### src/rtl/fir_sweep_pkg.sv
// Shared types and elaboration helpers for the FIR frequency-sweep sequencer.
// Contents: sweep state encoding, counter-width helper, parameter legality check.
package fir_sweep_pkg;

    typedef enum logic [2:0] {
        S_IDLE    = 3'd0,
        S_FETCH   = 3'd1,
        S_LOAD    = 3'd2,
        S_SETTLE  = 3'd3,
        S_MEASURE = 3'd4,
        S_REPORT  = 3'd5
    } state_e;

    // Width of a counter that must hold 0..max_val (never narrower than 1 bit).
    function automatic int unsigned cnt_w(input int unsigned max_val);
        return (max_val < 1) ? 1 : $clog2(max_val + 1);
    endfunction

    // True when the sequencer parameters describe a runnable sweep.
    function automatic bit params_ok(input int unsigned lanes,
                                     input int unsigned num_sections,
                                     input int unsigned settle_cycles,
                                     input int unsigned window_cycles);
        return (lanes >= 1) && (num_sections >= 2) &&
               (settle_cycles >= 1) && (window_cycles >= 1);
    endfunction

endpackage

### src/rtl/signed_max_tree.sv
// Combinational signed maximum over LANES values of OUT_W bits each.
// Ports: i_vals - packed lane values (two's complement); o_max_c - largest lane value.
module signed_max_tree
    import fir_sweep_pkg::*;
#(
    parameter int unsigned LANES = 2,
    parameter int unsigned OUT_W = 40
) (
    input  logic [LANES-1:0][OUT_W-1:0] i_vals,
    output logic signed [OUT_W-1:0]     o_max_c
);

    // Linear compare chain; lane counts in use are small.
    logic signed [OUT_W-1:0] w_chain [LANES];

    assign w_chain[0] = $signed(i_vals[0]);

    for (genvar g = 1; g < LANES; g++) begin : g_stage
        assign w_chain[g] = ($signed(i_vals[g]) > w_chain[g-1]) ? $signed(i_vals[g])
                                                                 : w_chain[g-1];
    end

    assign o_max_c = w_chain[LANES-1];

endmodule

### src/rtl/fir_sweep_ctrl.sv
// Frequency-response sweep sequencer for the L-parallel FIR datapath.
// Per section: fetch stimulus from LUT, drive it on every lane, settle, track the
// signed peak over all lane outputs for WINDOW_CYCLES+1 cycles, then report it.
// Ports: clk/rst_n clock and async active-low reset; start/abort control;
//        lut_addr/lut_data stimulus LUT; fir_inp/fir_outp FIR lanes;
//        res_valid/res_ready/res_section/res_peak result channel; busy/done status.
module fir_sweep_ctrl
    import fir_sweep_pkg::*;
#(
    parameter int unsigned LANES         = 2,
    parameter int unsigned IN_W          = 16,
    parameter int unsigned OUT_W         = 40,
    parameter int unsigned NUM_SECTIONS  = 27,
    parameter int unsigned SETTLE_CYCLES = 340,
    parameter int unsigned WINDOW_CYCLES = 2000
) (
    input  logic                                clk,
    input  logic                                rst_n,
    input  logic                                start,
    input  logic                                abort,
    output logic [$clog2(NUM_SECTIONS)-1:0]     lut_addr,
    input  logic signed [IN_W-1:0]              lut_data,
    output logic [LANES-1:0][IN_W-1:0]          fir_inp,
    input  logic [LANES-1:0][OUT_W-1:0]         fir_outp,
    output logic                                res_valid,
    input  logic                                res_ready,
    output logic [$clog2(NUM_SECTIONS)-1:0]     res_section,
    output logic signed [OUT_W-1:0]             res_peak,
    output logic                                busy,
    output logic                                done
);

    localparam int unsigned SEC_W   = $clog2(NUM_SECTIONS);
    localparam int unsigned CNT_MAX = (SETTLE_CYCLES > WINDOW_CYCLES) ? SETTLE_CYCLES
                                                                      : WINDOW_CYCLES;
    localparam int unsigned CNT_W   = cnt_w(CNT_MAX);

    if (!params_ok(LANES, NUM_SECTIONS, SETTLE_CYCLES, WINDOW_CYCLES)) begin : g_param_check
        $error("fir_sweep_ctrl: illegal parameter set");
    end

    state_e                     r_state, w_state_nxt;
    logic [SEC_W-1:0]           r_section, w_section_nxt;
    logic [CNT_W-1:0]           r_cnt, w_cnt_nxt;
    logic signed [OUT_W-1:0]    r_peak, w_peak_nxt;
    logic [LANES-1:0][IN_W-1:0] r_fir, w_fir_nxt;
    logic [SEC_W-1:0]           r_lut_addr, w_lut_addr_nxt;
    logic                       r_res_valid, w_res_valid_nxt;
    logic [SEC_W-1:0]           r_res_section, w_res_section_nxt;
    logic signed [OUT_W-1:0]    r_res_peak, w_res_peak_nxt;
    logic                       r_busy, w_busy_nxt;
    logic                       r_done, w_done_nxt;

    logic signed [OUT_W-1:0]    w_lane_max;
    logic signed [OUT_W-1:0]    w_peak_max;
    logic signed [OUT_W-1:0]    w_peak_upd;
    logic [1:0][OUT_W-1:0]      w_peak_pair;

    // Max across lanes this cycle, then folded into the running peak.
    signed_max_tree #(.LANES(LANES), .OUT_W(OUT_W)) u_lane_max (
        .i_vals  (fir_outp),
        .o_max_c (w_lane_max)
    );

    assign w_peak_pair = {r_peak, w_lane_max};

    signed_max_tree #(.LANES(2), .OUT_W(OUT_W)) u_peak_max (
        .i_vals  (w_peak_pair),
        .o_max_c (w_peak_max)
    );

    // First window cycle seeds the peak so a stale value never leaks across sections.
    assign w_peak_upd = (r_cnt == '0) ? w_lane_max : w_peak_max;

    // State register.
    always_ff @(posedge clk or negedge rst_n) begin
        if (!rst_n) r_state <= S_IDLE;
        else        r_state <= w_state_nxt;
    end

    // Next-state and next-output logic.
    always_comb begin
        w_state_nxt       = r_state;
        w_section_nxt     = r_section;
        w_cnt_nxt         = r_cnt;
        w_peak_nxt        = r_peak;
        w_fir_nxt         = r_fir;
        w_lut_addr_nxt    = r_lut_addr;
        w_res_section_nxt = r_res_section;
        w_res_peak_nxt    = r_res_peak;
        w_done_nxt        = 1'b0;

        case (r_state)
            S_IDLE: begin
                if (start) begin
                    w_state_nxt    = S_FETCH;
                    w_section_nxt  = SEC_W'(1);
                    w_lut_addr_nxt = SEC_W'(1);
                end
            end
            S_FETCH: begin
                w_state_nxt = S_LOAD;
            end
            S_LOAD: begin
                w_fir_nxt   = {LANES{lut_data}};
                w_cnt_nxt   = '0;
                w_state_nxt = S_SETTLE;
            end
            S_SETTLE: begin
                if (r_cnt == CNT_W'(SETTLE_CYCLES - 1)) begin
                    w_cnt_nxt   = '0;
                    w_state_nxt = S_MEASURE;
                end else begin
                    w_cnt_nxt = r_cnt + CNT_W'(1);
                end
            end
            S_MEASURE: begin
                w_peak_nxt = w_peak_upd;
                if (r_cnt == CNT_W'(WINDOW_CYCLES)) begin
                    w_cnt_nxt         = '0;
                    w_res_section_nxt = r_section;
                    w_res_peak_nxt    = w_peak_upd;
                    w_state_nxt       = S_REPORT;
                end else begin
                    w_cnt_nxt = r_cnt + CNT_W'(1);
                end
            end
            S_REPORT: begin
                if (res_ready) begin
                    if (r_section == SEC_W'(NUM_SECTIONS - 1)) begin
                        w_done_nxt    = 1'b1;
                        w_section_nxt = SEC_W'(1);
                        w_state_nxt   = S_IDLE;
                    end else begin
                        w_section_nxt  = r_section + SEC_W'(1);
                        w_lut_addr_nxt = r_section + SEC_W'(1);
                        w_state_nxt    = S_FETCH;
                    end
                end
            end
            default: begin
                w_state_nxt = S_IDLE;
            end
        endcase

        // Abort overrides everything outside IDLE, including a same-cycle handshake.
        if (abort && (r_state != S_IDLE)) begin
            w_state_nxt    = S_IDLE;
            w_section_nxt  = SEC_W'(1);
            w_cnt_nxt      = '0;
            w_fir_nxt      = '0;
            w_lut_addr_nxt = '0;
            w_done_nxt     = 1'b0;
        end

        w_busy_nxt      = (w_state_nxt != S_IDLE);
        w_res_valid_nxt = (w_state_nxt == S_REPORT);
    end

    // Datapath and output registers.
    always_ff @(posedge clk or negedge rst_n) begin
        if (!rst_n) begin
            r_section     <= SEC_W'(1);
            r_cnt         <= '0;
            r_peak        <= '0;
            r_fir         <= '0;
            r_lut_addr    <= '0;
            r_res_valid   <= 1'b0;
            r_res_section <= '0;
            r_res_peak    <= '0;
            r_busy        <= 1'b0;
            r_done        <= 1'b0;
        end else begin
            r_section     <= w_section_nxt;
            r_cnt         <= w_cnt_nxt;
            r_peak        <= w_peak_nxt;
            r_fir         <= w_fir_nxt;
            r_lut_addr    <= w_lut_addr_nxt;
            r_res_valid   <= w_res_valid_nxt;
            r_res_section <= w_res_section_nxt;
            r_res_peak    <= w_res_peak_nxt;
            r_busy        <= w_busy_nxt;
            r_done        <= w_done_nxt;
        end
    end

    assign lut_addr    = r_lut_addr;
    assign fir_inp     = r_fir;
    assign res_valid   = r_res_valid;
    assign res_section = r_res_section;
    assign res_peak    = r_res_peak;
    assign busy        = r_busy;
    assign done        = r_done;

endmodule

### config.mk
export PLATFORM = ihp-sg13g2
export DESIGN_NAME = fir_sweep_ctrl
export DESIGN_NICKNAME = d
export VERILOG_FILES = /design/src/rtl/fir_sweep_pkg.sv /design/src/rtl/signed_max_tree.sv /design/src/rtl/fir_sweep_ctrl.sv
export SDC_FILE = /design/constraint.sdc
export NUM_CORES = 1
export LEC_CHECK = 0
export CAP_MARGIN = 0
export CORE_MARGIN = 20
export CORE_UTILIZATION = 35
export CTS_CLUSTER_SIZE = 7
export DETAILED_ROUTE_END_ITERATION = 10
export DONT_BUFFER_PORTS = 1
export SLEW_MARGIN = 15
export SYNTH_ARGS = -nofsm -noshare
export SYNTH_HDL_FRONTEND = slang
export SYNTH_SLANG_ARGS = --single-unit
### constraint.sdc
create_clock -name clk -period 4 [get_ports clk]
set_clock_uncertainty 0.2 [all_clocks]
set_input_delay 0 -clock clk [delete_from_list [all_inputs] [get_ports clk]]
set_output_delay 0 -clock clk [all_outputs]
set_load 0.05 [all_outputs]
==> metrics.csv <==
stage;metric;value;unit
finish;synthToLayoutAreaGrowth;19.7;%
placed_design;dp.cells;998;
power_and_ir_drop;ir_drop;10000;uV
finish;stdcell_count;1189;
grt;overflow;0;
yosys;synth_mux_area_share;16.6;%
timing;drv_fanout;1;
power_and_ir_drop;power_density;244;nW/um^2
yosys;yosysSeqAreaShare;39.0;%
grt;grt_pass1_wl;60.4;mm
grt;grt_max_degree;129;
floorplan;start_util;35.5;%
floorplan;core;45300;sq um
power_and_ir_drop;power_leakage;1770;nW
timing;tightest_slew;0.464;ns
power_and_ir_drop;pwr-share-comb;16.3;%
worst_hold_path;hp-class;in2reg;
yosys;syn_nets;1138;
floorplan;die_y;254;um
timing;hold_ws;0.0336;ns
routing;wl_per_cell;34.4;um
yosys;synth_ff_type;dfrbpq_1;
yosys;yosys.cell_types.count;35;
timing;slew_headroom;81.5;%
finish;final_net_count;1292;
setup_path;endpoint_kind;flop;
power_and_ir_drop;swShare;25.8;%
finish;fill_cells;2693;
timing;slew_violations;0;
cts;numCtsBuffers;49;
timing;finalHoldViolations;0;
timing;setup-violations-final;0;
routing;dr.pass1.iters;5;
cts;cts-root-buf;buf_8;
setup_path;critPathRequiredTime;4.04;ns
finish;multiInputGateArea;8670;sq um
cts;cts_tree;built;
placed_design;port_buffers;0;
placed_design;gp_congestion;0.566;
power_and_ir_drop;seq_power_share;47.8;%
routing;ant_nets;0;
routing;viasPerCell;6.91;
routing;drt-metal2-wl;19.7;mm
placed_design;hpwlAfterDp;28.6;mm
routing;drt-total-wl;40.8;mm
timing;fmaxAchievable;276;MHz
grt;antenna_found_initial;0;
finish;diodes;0;
grt;grt_usage;8.10;%
yosys;ys_ff_latch;128;
yosys;netlist_instances;1037;
timing;rsz0062_at_grt;no;
cts;cts_htree_levels;5;
yosys;synth.most_common_cell;mux2_1;
setup_path;crit_arrival;3.67;ns
yosys;synth_top_area_share;39.0;%
finish;drive_gt1_share;5.55;%
outcome;failed_checks;max-fanout violations;
finish;layout.area.seq;6270;sq um
cts;clk_latency;0.37;ns
yosys;synth_top_area_cell;dfrbpq_1;
flow_run;max_cap_viol_count;0;
yosys;syn-cell-area;16100;sq um
routing;dr_total_vias;8213;
cts;cts.reportedPaths.clkPinSlew;0.02;ns
power_and_ir_drop;switching_power;0.00121;W
floorplan;die_area;64700;sq um
routing;wl_metal4;1.59;mm
floorplan;rows;56;
cts;cts_sinks;128;
power_and_ir_drop;p_int;0.00349;W
grt;grt_pass1_vias;8289;
yosys;yosys_warnings;1;
floorplan;pin_count;186;
yosys;netlist_top_cells_count;146 x mux2_1, 128 x dfrbpq_1, 87 x nand2_1;
floorplan;tapCellCount;0;
cts;cts-resized-gates;0;
timing;tns;0;ns
routing;wl_metal3;19.5;mm
setup_path;path_class;in2reg;
yosys;yosys.area_share.xor_xnor;4.60;%
routing;drcViolationCount;0;
yosys;ys_top_cells_by_area;dfrbpq_1 39%, mux2_1 16%, o21ai_1 4.7%, nand2_1 3.9%, xnor2_1 3.8%;
power_and_ir_drop;clkPwrFrac;35.9;%
setup_path;start_kind;primary input;
yosys;avgSynthCellArea;15.5;sq um
floorplan;fp.dieW;254;um
yosys;synth_comb_area_leader;simple AND/OR/NAND/NOR gates;
outcome;status;complete, but fails checks;
yosys;synthSimpleGateAreaFrac;19.6;%
yosys;synth-compound-area-share;13.1;%
setup_path;cp_max_fo;8;
routing;drt_iter0_drc;445;
timing;period_minus_slack;3.62;ns
cts;cts_buffer_depth;3;
timing;fin_crit_sh;90.6;%
-- flip-flops by register name (all words and copies together) (netlist names), 3 cells and up --
| name | count |
|---|---|
| r_peak | 40 |
| res_peak | 40 |
| r_cnt | 11 |
| r_state | 3 |
| r_section | 5 |
| res_section | 5 |
| fir_inp | 16 |
| lut_addr | 5 |
-- final cells by class --
type,instances,area share (%)
Timing Repair Buffer,188,12.8
Multi-Input combinational cell,762,45.1
Inverter,62,1.75
Clock buffer,49,7.81
Sequential cell,128,32.6
-- power groups by stage --
stage,registers (W),logic (W),clock network [W]
4_1_cts,0.00226,0.000746,0.00170
5_1_grt,0.00226,0.000843,0.00177
6_report,0.00224,0.000768,0.00169
3_5_place_dp,0.00226,0.000603,0
3_3_place_gp,0.00226,0.000592,0
2_1_floorplan,0.00209,0.000673,0
-- through the flow --
step           setup WS (ns)  power, W  utilization (%)  cell area [sq um]
6_report               0.376   0.00470             42.5              19200
3_3_place_gp           0.401   0.00285             34.5              15600
4_1_cts                0.376   0.00470             42.1              19100
3_5_place_dp           0.154   0.00286             34.5              15600
2_1_floorplan           1.17   0.00277                -              16100
5_1_grt                0.190   0.00487             42.5              19200
-- cells in the final DEF (no fill, tap or decap), drive strengths merged, types with 48 or more instances in the layout --
master       count
a21oi           67
buf            119
dfrbpq         128
dlygate4sd3    118
inv             62
mux2           147
nand2           88
nand2b          48
nor2            56
o21ai           83
-- cell families after synthesis --
group,Yosys count
mux,147
buf+inv,147
simple gates,354
flops,128
xor+xnor,51
compound gates,210
-- worst paths after layout --
check                      cells after the start              startpoint                  endpoint  slack, ns
setup / recovery                              20             fir_outp[7]  res_peak[34]$_DFFE_PN0P_       0.38
hold / removal                                 3            fir_outp[39]    r_peak[39]$_DFFE_PN0P_       0.03
setup reg to reg                              15  r_peak[16]$_DFFE_PN0P_  res_peak[34]$_DFFE_PN0P_       1.40
hold reg to reg                                2  r_peak[39]$_DFFE_PN0P_    r_peak[39]$_DFFE_PN0P_       0.12
max in group asynchronous                      6                   rst_n   fir_inp[12]$_DFFE_PN0P_       2.63
min in group asynchronous                      2                   rst_n     r_peak[5]$_DFFE_PN0P_       0.21
-- critical path, stage by stage --
cell	delay, ns
xnor2_1	0.11
nand4_1	0.26
nor4_1	0.33
nand4_1	0.26
nand2b_1	0.10
nor2_1	0.06
a21oi_1	0.21
nand2_1	0.23
buf_2	0.17
mux2_2	0.17
a22oi_1	0.13
nand4_1	0.20
nor4_2	0.29
and3_1	0.18
a221oi_1	0.07
o21ai_1	0.10
buf_2	0.19
buf_1	0.26
mux2_1	0.23
mux2_1	0.12
-- what timing repair did --
item	4_1_cts	5_1_grt
hold endpoints to repair	251	0
setup buffers	0	0
endpoints found under the setup margin	0	0
hold buffers	118	0
-- metal layers --
metal | vias up | share of wire [%] | track usage (%)
Metal2 | 3934 | 48 | 19.1
Metal1 | 3999 | - | -
Metal3 | 278 | 48 | 13.6
Metal4 | 2 | 3.9 | 0.268
Metal5 | - | 0.017 | 0
No activity file was read; power rests on OpenSTA's default activity.
